This design was run with modified .lib files in place of the original ASAP7 PDK's. Gate delays, capacitances and power were changed (see the excerpt below), so these are not the results of the original ASAP7. The PDK's .lef, .gds and wire RC files are unchanged.

[src/rtl/serial_subtractor.sv]
// Bit-serial WIDTH-bit subtractor: one full-subtractor cell plus a borrow flop,
// LSB first, with a start/busy/done handshake and held result registers.
module serial_subtractor #(
    parameter int WIDTH = 4
) (
    input  logic             clk,
    input  logic             rst_n,
    input  logic             start,
    input  logic [WIDTH-1:0] a,
    input  logic [WIDTH-1:0] b,
    output logic             busy,
    output logic             done,
    output logic [WIDTH-1:0] diff,
    output logic             borrow_out
);

    localparam int CW = $clog2(WIDTH + 1);
    localparam logic [CW-1:0] LAST = CW'(WIDTH - 1);

    typedef enum logic [1:0] {IDLE, SHIFT, DONE} state_t;

    state_t           state;
    logic [WIDTH-1:0] sa, sb, sr;
    logic             bor;
    logic [CW-1:0]    cnt;

    logic             d, bnext;
    logic [WIDTH-1:0] sr_next;

    // Shifting through a WIDTH+1 concatenation keeps WIDTH=1 free of a reversed slice.
    always_comb begin
        d       = sa[0] ^ sb[0] ^ bor;
        bnext   = (~sa[0] & sb[0]) | (~(sa[0] ^ sb[0]) & bor);
        sr_next = WIDTH'({d, sr} >> 1);
    end

    always_ff @(posedge clk or negedge rst_n) begin
        if (!rst_n) begin
            state      <= IDLE;
            sa         <= '0;
            sb         <= '0;
            sr         <= '0;
            bor        <= 1'b0;
            cnt        <= '0;
            busy       <= 1'b0;
            done       <= 1'b0;
            diff       <= '0;
            borrow_out <= 1'b0;
        end else begin
            case (state)
                IDLE: begin
                    if (start) begin
                        sa    <= a;
                        sb    <= b;
                        bor   <= 1'b0;
                        cnt   <= '0;
                        busy  <= 1'b1;
                        state <= SHIFT;
                    end
                end
                SHIFT: begin
                    sr  <= sr_next;
                    sa  <= sa >> 1;
                    sb  <= sb >> 1;
                    bor <= bnext;
                    cnt <= cnt + CW'(1);
                    if (cnt == LAST) begin
                        busy       <= 1'b0;
                        done       <= 1'b1;
                        diff       <= sr_next;
                        borrow_out <= bnext;
                        state      <= DONE;
                    end
                end
                DONE: begin
                    done <= 1'b0;
                    if (start) begin
                        sa    <= a;
                        sb    <= b;
                        bor   <= 1'b0;
                        cnt   <= '0;
                        busy  <= 1'b1;
                        state <= SHIFT;
                    end else begin
                        state <= IDLE;
                    end
                end
                default: begin
                    busy  <= 1'b0;
                    done  <= 1'b0;
                    state <= IDLE;
                end
            endcase
        end
    end

endmodule

[config.mk]
export PLATFORM = asap7
export DESIGN_NAME = serial_subtractor
export DESIGN_NICKNAME = d
export VERILOG_FILES = /design/src/rtl/serial_subtractor.sv
export SDC_FILE = /design/constraint.sdc
export NUM_CORES = 1
export LEC_CHECK = 0
export BC_NLDM_LIB_FILES = /design/modified/asap7sc7p5t_AO_RVT_FF_nldm_211120.lib /design/modified/asap7sc7p5t_INVBUF_RVT_FF_nldm_220122.lib /design/modified/asap7sc7p5t_OA_RVT_FF_nldm_211120.lib /design/modified/asap7sc7p5t_SIMPLE_RVT_FF_nldm_211120.lib /design/modified/asap7sc7p5t_SEQ_RVT_FF_nldm_220123.lib
export BUFFER_PORTS_ARGS = -buffer_cell BUFx2_ASAP7_75t_R
export CAP_MARGIN = 20
export CORE_ASPECT_RATIO = 1.2
export CORE_MARGIN = 1.2
export CORE_UTILIZATION = 50
export CORNER = BC
export CTS_BUF_LIST = BUFx8_ASAP7_75t_R
export CTS_CLUSTER_DIAMETER = 25
export CTS_CLUSTER_SIZE = 16
export DETAILED_ROUTE_END_ITERATION = 10
export GPL_ROUTABILITY_DRIVEN = 1
export PLACE_DENSITY = 0.69
export REMOVE_ABC_BUFFERS = 1
export SYNTH_ARGS = -nofsm -noshare
export SYNTH_HDL_FRONTEND = slang
export SYNTH_SLANG_ARGS = --single-unit
[constraint.sdc]
# times in ps, capacitances in fF
create_clock -name clk -period 460 [get_ports clk]
set_clock_uncertainty 20 [all_clocks]
set_input_delay 23 -clock clk [delete_from_list [all_inputs] [get_ports clk]]
set_output_delay 23 -clock clk [all_outputs]
set_load 2 [all_outputs]
[asap7_excerpts/config.mk]
# From asap7/config.mk (excerpt)
# The design's config.mk overrides what is set with ?=.
export DONT_USE_CELLS          = *x1p*_ASAP7* *xp*_ASAP7*
export DONT_USE_CELLS          += SDF* ICG*
export MIN_ROUTING_LAYER       ?= M2
export MIN_CLK_ROUTING_LAYER   ?= M4
export MAX_ROUTING_LAYER       ?= M7
[asap7_excerpts/tech.lef]
# From asap7/lef/asap7_tech_1x_201209.lef (excerpt)
LAYER M2
  TYPE ROUTING ;
  DIRECTION HORIZONTAL ;
  WIDTH 0.018 ;
  PITCH 0.045 0.036 ;
END M2
LAYER M3
  TYPE ROUTING ;
  DIRECTION VERTICAL ;
  PITCH 0.036 ;
  WIDTH 0.018 ;
END M3
LAYER M4
  TYPE ROUTING ;
  DIRECTION HORIZONTAL ;
  PITCH 0.048 ;
  WIDTH 0.024 ;
END M4
LAYER M5
  TYPE ROUTING ;
  DIRECTION VERTICAL ;
  PITCH 0.048 ;
  WIDTH 0.024 ;
END M5
LAYER M6
  TYPE ROUTING ;
  DIRECTION HORIZONTAL ;
  PITCH 0.064 ;
  WIDTH 0.032 ;
END M6
LAYER M7
  TYPE ROUTING ;
  DIRECTION VERTICAL ;
  PITCH 0.064 ;
  WIDTH 0.032 ;
  TYPE ROUTING ;
  DIRECTION VERTICAL ;
END M7
# From asap7/lef/asap7sc7p5t_28_R_1x_220121a.lef (excerpt)
SITE asap7sc7p5t
  CLASS CORE ;
  SIZE 0.054 BY 0.270 ;
END asap7sc7p5t
[asap7_excerpts/setRC.tcl]
# From asap7/setRC.tcl (excerpt)
# kohm/um and fF/um, for estimates until the routed wires are extracted.
set_layer_rc -layer M2 -resistance 4.62311E-02 -capacitance 1.84542E-01
set_layer_rc -layer M3 -resistance 3.63251E-02 -capacitance 1.53955E-01
set_layer_rc -layer M4 -resistance 2.03083E-02 -capacitance 1.89434E-01
set_layer_rc -layer M5 -resistance 1.93005E-02 -capacitance 1.71593E-01
set_layer_rc -layer M6 -resistance 1.18619E-02 -capacitance 1.76146E-01
set_layer_rc -layer M7 -resistance 1.25311E-02 -capacitance 1.47030E-01
set_wire_rc -signal -resistance 3.23151E-02 -capacitance 1.73323E-01
set_wire_rc -clock -resistance 5.13971E-02 -capacitance 1.44549E-01
[asap7_excerpts/modified/cells.lib]
/* Modified .lib (not the original ASAP7 values) */
/* An excerpt, not the whole library; the values are the modified ones that the flow read. It holds,
   for a selection of cell families, the type with the most instances after synthesis. Some cells of
   the worst setup path after layout are included. Some of that path's arcs have their delay table,
   with only the index points near the path's slews and loads. Of an arc's conditions, only those
   that set its delay on the path are kept. Further tables are examples, with their first few index
   points only. All files have the units and conditions of the first. Other cells, attributes and
   tables are omitted. */
/* /design/modified/asap7sc7p5t_AO_RVT_FF_nldm_211120.lib (modified) */
library (asap7sc7p5t_AO_RVT_FF_nldm_211120) {
  delay_model : table_lookup;
  capacitive_load_unit (1,ff);
  leakage_power_unit : "1pW";
  time_unit : "1ps";
  voltage_unit : "1V";
  nom_voltage : 0.77;
  lu_table_template (delay_template_7x7_x1) {
    variable_1 : input_net_transition;
    variable_2 : total_output_net_capacitance;
  }
  cell (AO221x1_ASAP7_75t_R) {
    area : 0.1458;
    leakage_power () {
      value : 120.333;
    }
    pin (Y) {
      direction : output;
      function : "(A1 * A2) + (B1 * B2) + (C)";
      max_capacitance : 46.08;
    }
    pin (A1) {
      direction : input;
      capacitance : 0.388055;
    }
    pin (A2) {
      direction : input;
      capacitance : 0.362757;
    }
    pin (B1) {
      direction : input;
      capacitance : 0.422122;
    }
    pin (B2) {
      direction : input;
      capacitance : 0.397814;
    }
    pin (C) {
      direction : input;
      capacitance : 0.395465;
    }
  }
  cell (AO32x1_ASAP7_75t_R) {
    area : 0.11664;
    pin (Y) {
      direction : output;
      function : "(A1 * A2 * A3) + (B1 * B2)";
      max_capacitance : 46.08;
      timing () {
        related_pin : "B1";
        timing_sense : positive_unate;
        timing_type : combinational;
        when : "(A1 * A2 * !A3 * B2)";
        cell_rise (delay_template_7x7_x1) {
          index_1 ("20, 40");
          index_2 ("0.72, 1.44");
          values ( \
            "19.5222, 22.0976", \
            "23.3314, 25.9676" \
          );
        }
      }
    }
    pin (A1) {
      direction : input;
      capacitance : 0.41139;
    }
    pin (A2) {
      direction : input;
      capacitance : 0.347605;
    }
    pin (A3) {
      direction : input;
      capacitance : 0.382912;
    }
    pin (B1) {
      direction : input;
      capacitance : 0.359573;
    }
    pin (B2) {
      direction : input;
      capacitance : 0.327886;
    }
  }
}
/* /design/modified/asap7sc7p5t_INVBUF_RVT_FF_nldm_220122.lib (modified) */
library (asap7sc7p5t_INVBUF_RVT_FF_nldm_211120) {
  lu_table_template (delay_template_7x7_x1) {
    variable_1 : input_net_transition;
    variable_2 : total_output_net_capacitance;
  }
  power_lut_template (power_template_7x7_x1) {
    variable_1 : input_transition_time;
    variable_2 : total_output_net_capacitance;
  }
  cell (BUFx2_ASAP7_75t_R) {
    area : 0.0729;
    pin (Y) {
      direction : output;
      function : "A";
      max_capacitance : 92.16;
      timing () {
        related_pin : "A";
        timing_sense : positive_unate;
        timing_type : combinational;
        cell_rise (delay_template_7x7_x1) {
          index_1 ("5, 10, 20");
          index_2 ("1.44, 2.88");
          values ( \
            "17.3246, 20.4468", \
            "19.4062, 22.5206", \
            "23.0954, 26.1903" \
          );
        }
      }
    }
    pin (A) {
      direction : input;
      capacitance : 0.421241;
    }
  }
  cell (BUFx6f_ASAP7_75t_R) {
    area : 0.1458;
    leakage_power () {
      value : 459.237;
    }
    pin (Y) {
      direction : output;
      function : "A";
      max_capacitance : 184.32;
      internal_power () {
        related_pin : "A";
        rise_power (power_template_7x7_x1) {
          index_1 ("5, 10");
          index_2 ("2.88, 5.76, 11.52");
          values ( \
            "0.903838, 0.940769, 0.98436", \
            "0.881744, 0.916567, 0.94766" \
          );
        }
      }
    }
    pin (A) {
      direction : input;
      capacitance : 0.973207;
    }
  }
  cell (INVx1_ASAP7_75t_R) {
    area : 0.04374;
    leakage_power () {
      value : 48.272;
    }
    pin (Y) {
      direction : output;
      function : "!A";
      max_capacitance : 46.08;
      timing () {
        related_pin : "A";
        timing_sense : negative_unate;
        timing_type : combinational;
        cell_rise (delay_template_7x7_x1) {
          index_1 ("80, 160");
          index_2 ("2.88, 5.76, 11.52");
          values ( \
            "48.7751, 69.6336, 100.882", \
            "66.0092, 94.4703, 136.209" \
          );
        }
      }
      internal_power () {
        related_pin : "A";
        rise_power (power_template_7x7_x1) {
          index_1 ("5, 10");
          index_2 ("0.72, 1.44");
          values ( \
            "0.238854, 0.245998", \
            "0.229976, 0.234275" \
          );
        }
      }
    }
    pin (A) {
      direction : input;
      capacitance : 0.581159;
    }
  }
}
/* /design/modified/asap7sc7p5t_OA_RVT_FF_nldm_211120.lib (modified) */
library (asap7sc7p5t_OA_RVT_FF_nldm_211120) {
  lu_table_template (delay_template_7x7_x1) {
    variable_1 : input_net_transition;
    variable_2 : total_output_net_capacitance;
  }
  cell (OA21x2_ASAP7_75t_R) {
    area : 0.10206;
    leakage_power () {
      value : 133.784;
    }
    pin (Y) {
      direction : output;
      function : "(A1 * B) + (A2 * B)";
      max_capacitance : 92.16;
      timing () {
        related_pin : "A1";
        timing_sense : positive_unate;
        timing_type : combinational;
        cell_rise (delay_template_7x7_x1) {
          index_1 ("80, 160");
          index_2 ("2.88, 5.76");
          values ( \
            "55.6427, 63.1675", \
            "68.129, 75.9124" \
          );
        }
      }
    }
    pin (A1) {
      direction : input;
      capacitance : 0.439033;
    }
    pin (A2) {
      direction : input;
      capacitance : 0.460428;
    }
    pin (B) {
      direction : input;
      capacitance : 0.451788;
    }
  }
}
/* /design/modified/asap7sc7p5t_SIMPLE_RVT_FF_nldm_211120.lib (modified) */
library (asap7sc7p5t_SIMPLE_RVT_FF_nldm_250407) {
  lu_table_template (delay_template_7x7) {
    variable_1 : input_net_transition;
    variable_2 : total_output_net_capacitance;
  }
  cell (AND3x1_ASAP7_75t_R) {
    area : 0.08748;
    cell_leakage_power : 87.6959;
    leakage_power () {
      value : 87.6959;
    }
    pin (Y) {
      direction : output;
      function : "(A * B * C)";
      max_capacitance : 46.08;
      timing () {
        related_pin : "A";
        timing_sense : positive_unate;
        timing_type : combinational;
        cell_rise (delay_template_7x7) {
          index_1 ("5, 10, 20");
          index_2 ("0.72, 1.44, 2.88");
          values ( \
            "26.4568, 30.7567, 38.099", \
            "28.566, 32.8419, 40.1729", \
            "32.7469, 37.0453, 44.3994" \
          );
        }
      }
    }
    pin (A) {
      direction : input;
      capacitance : 0.653322;
    }
    pin (B) {
      direction : input;
      capacitance : 0.612447;
    }
    pin (C) {
      direction : input;
      capacitance : 0.645417;
    }
  }
  cell (FAx1_ASAP7_75t_R) {
    area : 0.20412;
    cell_leakage_power : 186.15;
    leakage_power () {
      value : 186.15;
    }
    pin (CON) {
      direction : output;
      function : "(!A * !B) + (!A * !CI) + (!B * !CI)";
      max_capacitance : 46.08;
      timing () {
        related_pin : "A";
        timing_sense : negative_unate;
        timing_type : combinational;
        cell_rise (delay_template_7x7) {
          index_1 ("5, 10, 20");
          index_2 ("0.72, 1.44");
          values ( \
            "19.5241, 24.7781", \
            "21.4066, 26.6783", \
            "24.8501, 30.1216" \
          );
        }
      }
    }
    pin (SN) {
      direction : output;
      function : "(A * B * !CI) + (A * !B * CI) + (!A * B * CI) + (!A * !B * !CI)";
      max_capacitance : 46.08;
    }
    pin (A) {
      direction : input;
      capacitance : 1.40986;
    }
    pin (B) {
      direction : input;
      capacitance : 1.54697;
    }
    pin (CI) {
      direction : input;
      capacitance : 1.13939;
    }
  }
  cell (NAND2x2_ASAP7_75t_R) {
    area : 0.1458;
    cell_leakage_power : 140.205;
    leakage_power () {
      value : 140.205;
    }
    pin (Y) {
      direction : output;
      function : "(!A) + (!B)";
      max_capacitance : 92.16;
      timing () {
        related_pin : "A";
        timing_sense : negative_unate;
        timing_type : combinational;
        cell_rise (delay_template_7x7) {
          index_1 ("5, 10");
          index_2 ("1.44, 2.88");
          values ( \
            "7.85627, 9.91427", \
            "9.53559, 11.6061" \
          );
        }
      }
    }
    pin (A) {
      direction : input;
      capacitance : 2.18305;
    }
    pin (B) {
      direction : input;
      capacitance : 2.31063;
    }
  }
  cell (NOR2x1_ASAP7_75t_R) {
    area : 0.08748;
    cell_leakage_power : 44.4967;
    leakage_power () {
      value : 44.4967;
    }
    pin (Y) {
      direction : output;
      function : "(!A * !B)";
      max_capacitance : 46.08;
      timing () {
        related_pin : "A";
        timing_sense : negative_unate;
        timing_type : combinational;
        cell_rise (delay_template_7x7) {
          index_1 ("5, 10, 20");
          index_2 ("0.72, 1.44");
          values ( \
            "11.7382, 15.0063", \
            "13.8466, 17.219", \
            "16.5629, 20.5838" \
          );
        }
      }
    }
    pin (A) {
      direction : input;
      capacitance : 0.980496;
    }
    pin (B) {
      direction : input;
      capacitance : 0.993771;
    }
  }
  cell (OR3x1_ASAP7_75t_R) {
    area : 0.08748;
    cell_leakage_power : 74.2628;
    leakage_power () {
      value : 74.2628;
    }
    pin (Y) {
      direction : output;
      function : "(A) + (B) + (C)";
      max_capacitance : 46.08;
      timing () {
        related_pin : "A";
        timing_sense : positive_unate;
        timing_type : combinational;
        cell_rise (delay_template_7x7) {
          index_1 ("5, 10");
          index_2 ("0.72, 1.44, 2.88");
          values ( \
            "9.78582, 11.8248, 15.6465", \
            "11.1644, 13.2059, 17.0349" \
          );
        }
      }
    }
    pin (A) {
      direction : input;
      capacitance : 0.477197;
    }
    pin (B) {
      direction : input;
      capacitance : 0.447627;
    }
    pin (C) {
      direction : input;
      capacitance : 0.471776;
    }
  }
  cell (TIEHIx1_ASAP7_75t_R) {
    area : 0.04374;
    cell_leakage_power : 1.08971;
    leakage_power () {
      value : 1.08971;
    }
    pin (H) {
      direction : output;
      function : "1";
    }
  }
}
/* /design/modified/asap7sc7p5t_SEQ_RVT_FF_nldm_220123.lib (modified) */
library (asap7sc7p5t_SEQ_RVT_FF_nldm_220123) {
  lu_table_template (delay_template_7x7) {
    variable_1 : input_net_transition;
    variable_2 : total_output_net_capacitance;
  }
  power_lut_template (passive_power_template_7x1) {
    variable_1 : input_transition_time;
  }
  cell (DFFASRHQNx1_ASAP7_75t_R) {
    area : 0.37908;
    leakage_power () {
      value : 249.779;
    }
    pin (QN) {
      direction : output;
      function : "IQN";
      max_capacitance : 46.08;
      timing () {
        related_pin : "CLK";
        timing_sense : non_unate;
        timing_type : rising_edge;
        cell_fall (delay_template_7x7) {
          index_1 ("10, 20, 40");
          index_2 ("2.88, 5.76, 11.52");
          values ( \
            "84.9983, 101.948, 129.29", \
            "89.9344, 106.885, 134.222", \
            "97.2166, 114.181, 141.535" \
          );
        }
      }
    }
    pin (CLK) {
      direction : input;
      capacitance : 0.427679;
      internal_power () {
        when : "(!D * !RESETN * !SETN * !QN)";
        rise_power (passive_power_template_7x1) {
          index_1 ("5, 10, 20");
          values ( \
            "0.52851, 0.520863, 0.513456" \
          );
        }
      }
    }
    pin (D) {
      direction : input;
      capacitance : 0.529915;
    }
    pin (RESETN) {
      direction : input;
      capacitance : 0.682473;
    }
    pin (SETN) {
      direction : input;
      capacitance : 0.989791;
    }
    ff (IQN,IQNN) {
      clear : "!SETN";
      clocked_on : "CLK";
      next_state : "!D";
      preset : "!RESETN";
    }
  }
}
# results with the modified .lib
# Use of the excerpt's cells after synthesis
synth_cells_by_type:
  columns: ["cell_type", "count", "total_area_um2"]
  rows:
  - ["DFFASRHQNx1", 24, 9.098]
  - ["INVx1", 22, 0.962]
  - ["BUFx6f", 10, 1.458]
  - ["AND3x1", 8, 0.700]
  - ["AO221x1", 6, 0.875]
  - ["OA21x2", 4, 0.408]
  - ["AO32x1", 3, 0.350]
  - ["OR3x1", 2, 0.175]
  - ["FAx1", 1, 0.204]
  - ["NAND2x2", 1, 0.146]
  - ["NOR2x1", 1, 0.087]
  - ["BUFx2", 1, 0.073]
  - ["TIEHIx1", 1, 0.044]
  - ["types not in the excerpt (14)", 28, 3.310]
  - ["total", 112, 17.890]

# Worst setup path after layout, arc by arc
# Extracted parasitics: loads include the wires, and delays are computed at the effective capacitance, not at the whole load.
layout_path_start:
  kind: "register -> register"
  launch_clk_at_ps: 45.4
layout_path_arcs:
  columns: ["cell_type", "pins", "edges", "input_wire_delay_ps", "in_slew_ps", "fanout", "output_load_fF", "cell_delay_ps", "t_out_ps"]
  rows:
  - ["DFFASRHQNx1", "CLK -> QN", "rise -> fall", 0.0, 14.9, 11, 8.08, 114.8, 160.2]
  - ["INVx1", "A -> Y", "fall -> rise", 1.4, 94.8, 8, 4.44, 63.8, 225.3]
  - ["OA21x2", "A1 -> Y", "rise -> rise", 0.6, 83.8, 9, 5.25, 62.1, 288.1]
  - ["AO32x1", "B1 -> Y", "rise -> rise", 0.9, 39.6, 1, 0.62, 22.9, 311.9]
  - ["BUFx2", "A -> Y", "rise -> rise", 0.1, 10.9, 1, 0.70, 18.1, 330.0]
layout_capture:
  arrival_time_ps: 330.1
  required_time_ps: 464.4
  setup_slack_ps: 134.3

# results with the modified .lib
==> results.toml <==
[setup_path]
max_stage_delay_ps = 115
crit_type = "flop to flop"
cp_slowest_cell = "DFFASRHQNx1"
worstSetupStartpointType = "flop"
worstPathRequired_ps = 464
reg2reg_depth = 4
crit_arrival_ps = 330
rrSetupSlack_ps = 134
crit_buf_inv = 2
end_kind = "flop"
timing.rr.end = "sb[3]"
reg2reg_from = "state[1]"
crit_chain = "INVx1, OA21x2, AO32x1, BUFx2"
crit_fanout = 11
crit_family = "flip-flops"

[place]
dp_hpwl_um = 215.8
routabilityCongestion = 0.4641
port_buffers = 17
dp.cells = 184
dpl_cell_area_sq_um = 19.48

[hold_path]
hold_end = "sa[3]"
hp-class = "input port to flop"
worstHoldStart = "start"
whs_path_depth = 4

[clock_network]
clockBufferDepth = 2
cts_root_buffer = "BUFx8"
worstSkewPairLatency_ps = 45
cts-htree-levels = 1
cts_made_buffers = 3
clkSinkCount = 24
clk_pin_slew_ps = 15
cts_tree = "built"

[route]
wire_per_inst_um = 1.479
drt-pass1-iter-count = 2
post-route-drc-count = 0
viasPerCell = 5.809
dr_wl_m4_um = 31
drt-initial-drc-count = 34
dr_wl_m3_um = 161
vias = 1249
ant_nets = 0
drt_wl_total_um = 318
wl_m2_um = 105

[timing]
max_freq_mhz = 3070
setup_violations = 0
rsz0062_at_grt = "no"
slew_viol_final = 0
min_period_ps = 325.7
tightest_slew_ps = 176.4
tns_ps = 0
slew_headroom = 0.4486
hold_violations = 0
post-route-period-util = 0.7081
finalHoldWorstSlack_ps = 12.34

[power_and_ir_drop]
power_per_cell_area_nw_per_um2 = 21790
power_frac_clock = 0.127
switching_share = 0.2614
p_comb_frac = 0.375
ir_worst_vdd_mv = 13.04
seqPwrFrac = 0.498
p_leak_nw = 13.64
p_int_mw = 0.3548
p_sw_mw = 0.1256

[global_routing]
grt_pass1_vias = 1206
gr-total-overflow = 0
grt_pass1_wl_um = 534
grt.total_usage = 0.05965
grt_max_degree = 25

[logic_synthesis]
avgSynthCellArea_sq_um = 0.1597
synth_cells = 112
synth_cell_types = 27
netlist_area_sq_um = 17.89
synth_warnings = 1
seq_area_frac_synth = 0.5086
ys_ff_latch = 24

[layout]
drive_above_1_share = 0.3432
antenna_cells = 0
final_area_sq_um = 22.05
final_util = 0.6574
area_growth_syn_to_layout_pct = 23.23
nNetsFinal = 183
fin_cells = 215

[die]
die_h_um = 8.952
ioPinCount = 18
start_util = 0.5335
die_w_um = 7.860
rows = 23
die_area_sq_um = 70.36
core_sq_um = 33.53

[status]
status = "finished clean"

[run]
drv_cap = 0
==> layer usage <==
metal,vias to the layer above,track usage,part of all wire
M1,462,-,-
M2,690,0.1288,0.33
M3,80,0.1192,0.51
M4,17,0.01451,0.097
M5,0,0.02970,0.063
M6,0,0,0
M7,-,0,0
==> Yosys cell counts (all sizes together) <==
cell type | count | area, sq um
OR3 | 2 | 0.1750
TIEHI | 1 | 0.04374
OR5 | 1 | 0.1166
AO21 | 5 | 0.4374
AND2 | 2 | 0.2333
FA | 1 | 0.2041
OAI21 | 1 | 0.1166
OR4 | 1 | 0.1021
NAND2 | 1 | 0.1458
DFFASRHQN | 24 | 9.098
AOI21 | 6 | 0.6998
AO32 | 3 | 0.3499
AOI22 | 1 | 0.1458
AND3 | 8 | 0.6998
INV | 24 | 1.137
AND5 | 5 | 0.5832
OA21 | 4 | 0.4082
AO221 | 6 | 0.8748
AO31 | 1 | 0.2333
NOR2 | 1 | 0.08748
BUF | 14 | 1.997
==> metrics by stage <==
step / total power, mW / setup slack [ps]
finish: 0.4804 / 134.3
global route: 0.4944 / 125.7
CTS: 0.4792 / 139.3
detailed placement: 0.4105 / 150.2
global placement: 0.4064 / 157.5
floorplan: 0.3727 / 169.6
==> cell families (layout without fill, tap and decap cells) <==
kind of cell	count (synthesis)	count (layout)	share of synthesized area
buf+inv	38	72	0.1752
compound gates	27	27	0.1826
flops	24	24	0.5086
simple gates	21	21	0.1198
fa+ha+maj	1	1	0.01141
other cells	1	24	0.002445
==> final cells by class <==
type                       count  area [sq um]
clock buffer                   3        0.5249
fill                         171         11.49
inverter                      24         1.137
multi-input combinational     49         5.613
sequential                    24         9.098
tap                           46         1.341
tie                           24         1.050
timing repair buffer          45         3.281
==> flip-flops by register name, indices dropped and copies added, names as in the netlist <==
register	cells
bor	1
sa	4
busy	1
done	1
borrow_out	1
sr	3
sb	4
cnt	3
state	2
diff	4
==> worst max-delay path by stage <==
stage | slack, ps | startpoint | end | cells after the start
final | 134 | state[1] | sb[3] | 4
after global routing | 126 | state[1] | sa[3] | 4
after CTS | 139 | state[1] | sa[3] | 4
after detailed placement | 150 | state[0] | sr[3] | 3
after global placement | 157 | state[0] | sr[3] | 3
after floorplan | 170 | state[0] | sr[3] | 3
==> cells in the final DEF (no fill, tap or decap), drive strengths merged <==
cell type,instances
AOI22,1
AO32,3
NOR2,1
AND2,2
AO31,1
TIEHI,24
AND5,5
AOI21,6
OR5,1
AND3,8
OA21,4
INV,24
OR3,2
OR4,1
AO221,6
FA,1
BUF,48
DFFASRHQN,24
OAI21,1
AO21,5
NAND2,1
==> worst min-delay path, cell delays in order <==
cell	delay [ps]
BUFx2	15
BUFx2	26
AO32x1	19
BUFx2	17
==> power by group through the flow <==
| stage | logic (mW) | registers [mW] | clock network, mW |
|---|---|---|---|
| 2_1_floorplan | 0.136 | 0.237 | 0 |
| 3_3_place_gp | 0.166 | 0.241 | 0 |
| 3_5_place_dp | 0.168 | 0.242 | 0 |
| 4_1_cts | 0.179 | 0.239 | 0.0612 |
| 5_1_grt | 0.189 | 0.242 | 0.0634 |
| 6_report | 0.180 | 0.239 | 0.0608 |
==> repair_timing <==
action	in CTS	in global routing
hold buffers	28	0
setup buffers	0	0
resized for setup	0	0
endpoints found under the hold margin	36	0
No activity file was read; power rests on OpenSTA's default activity.
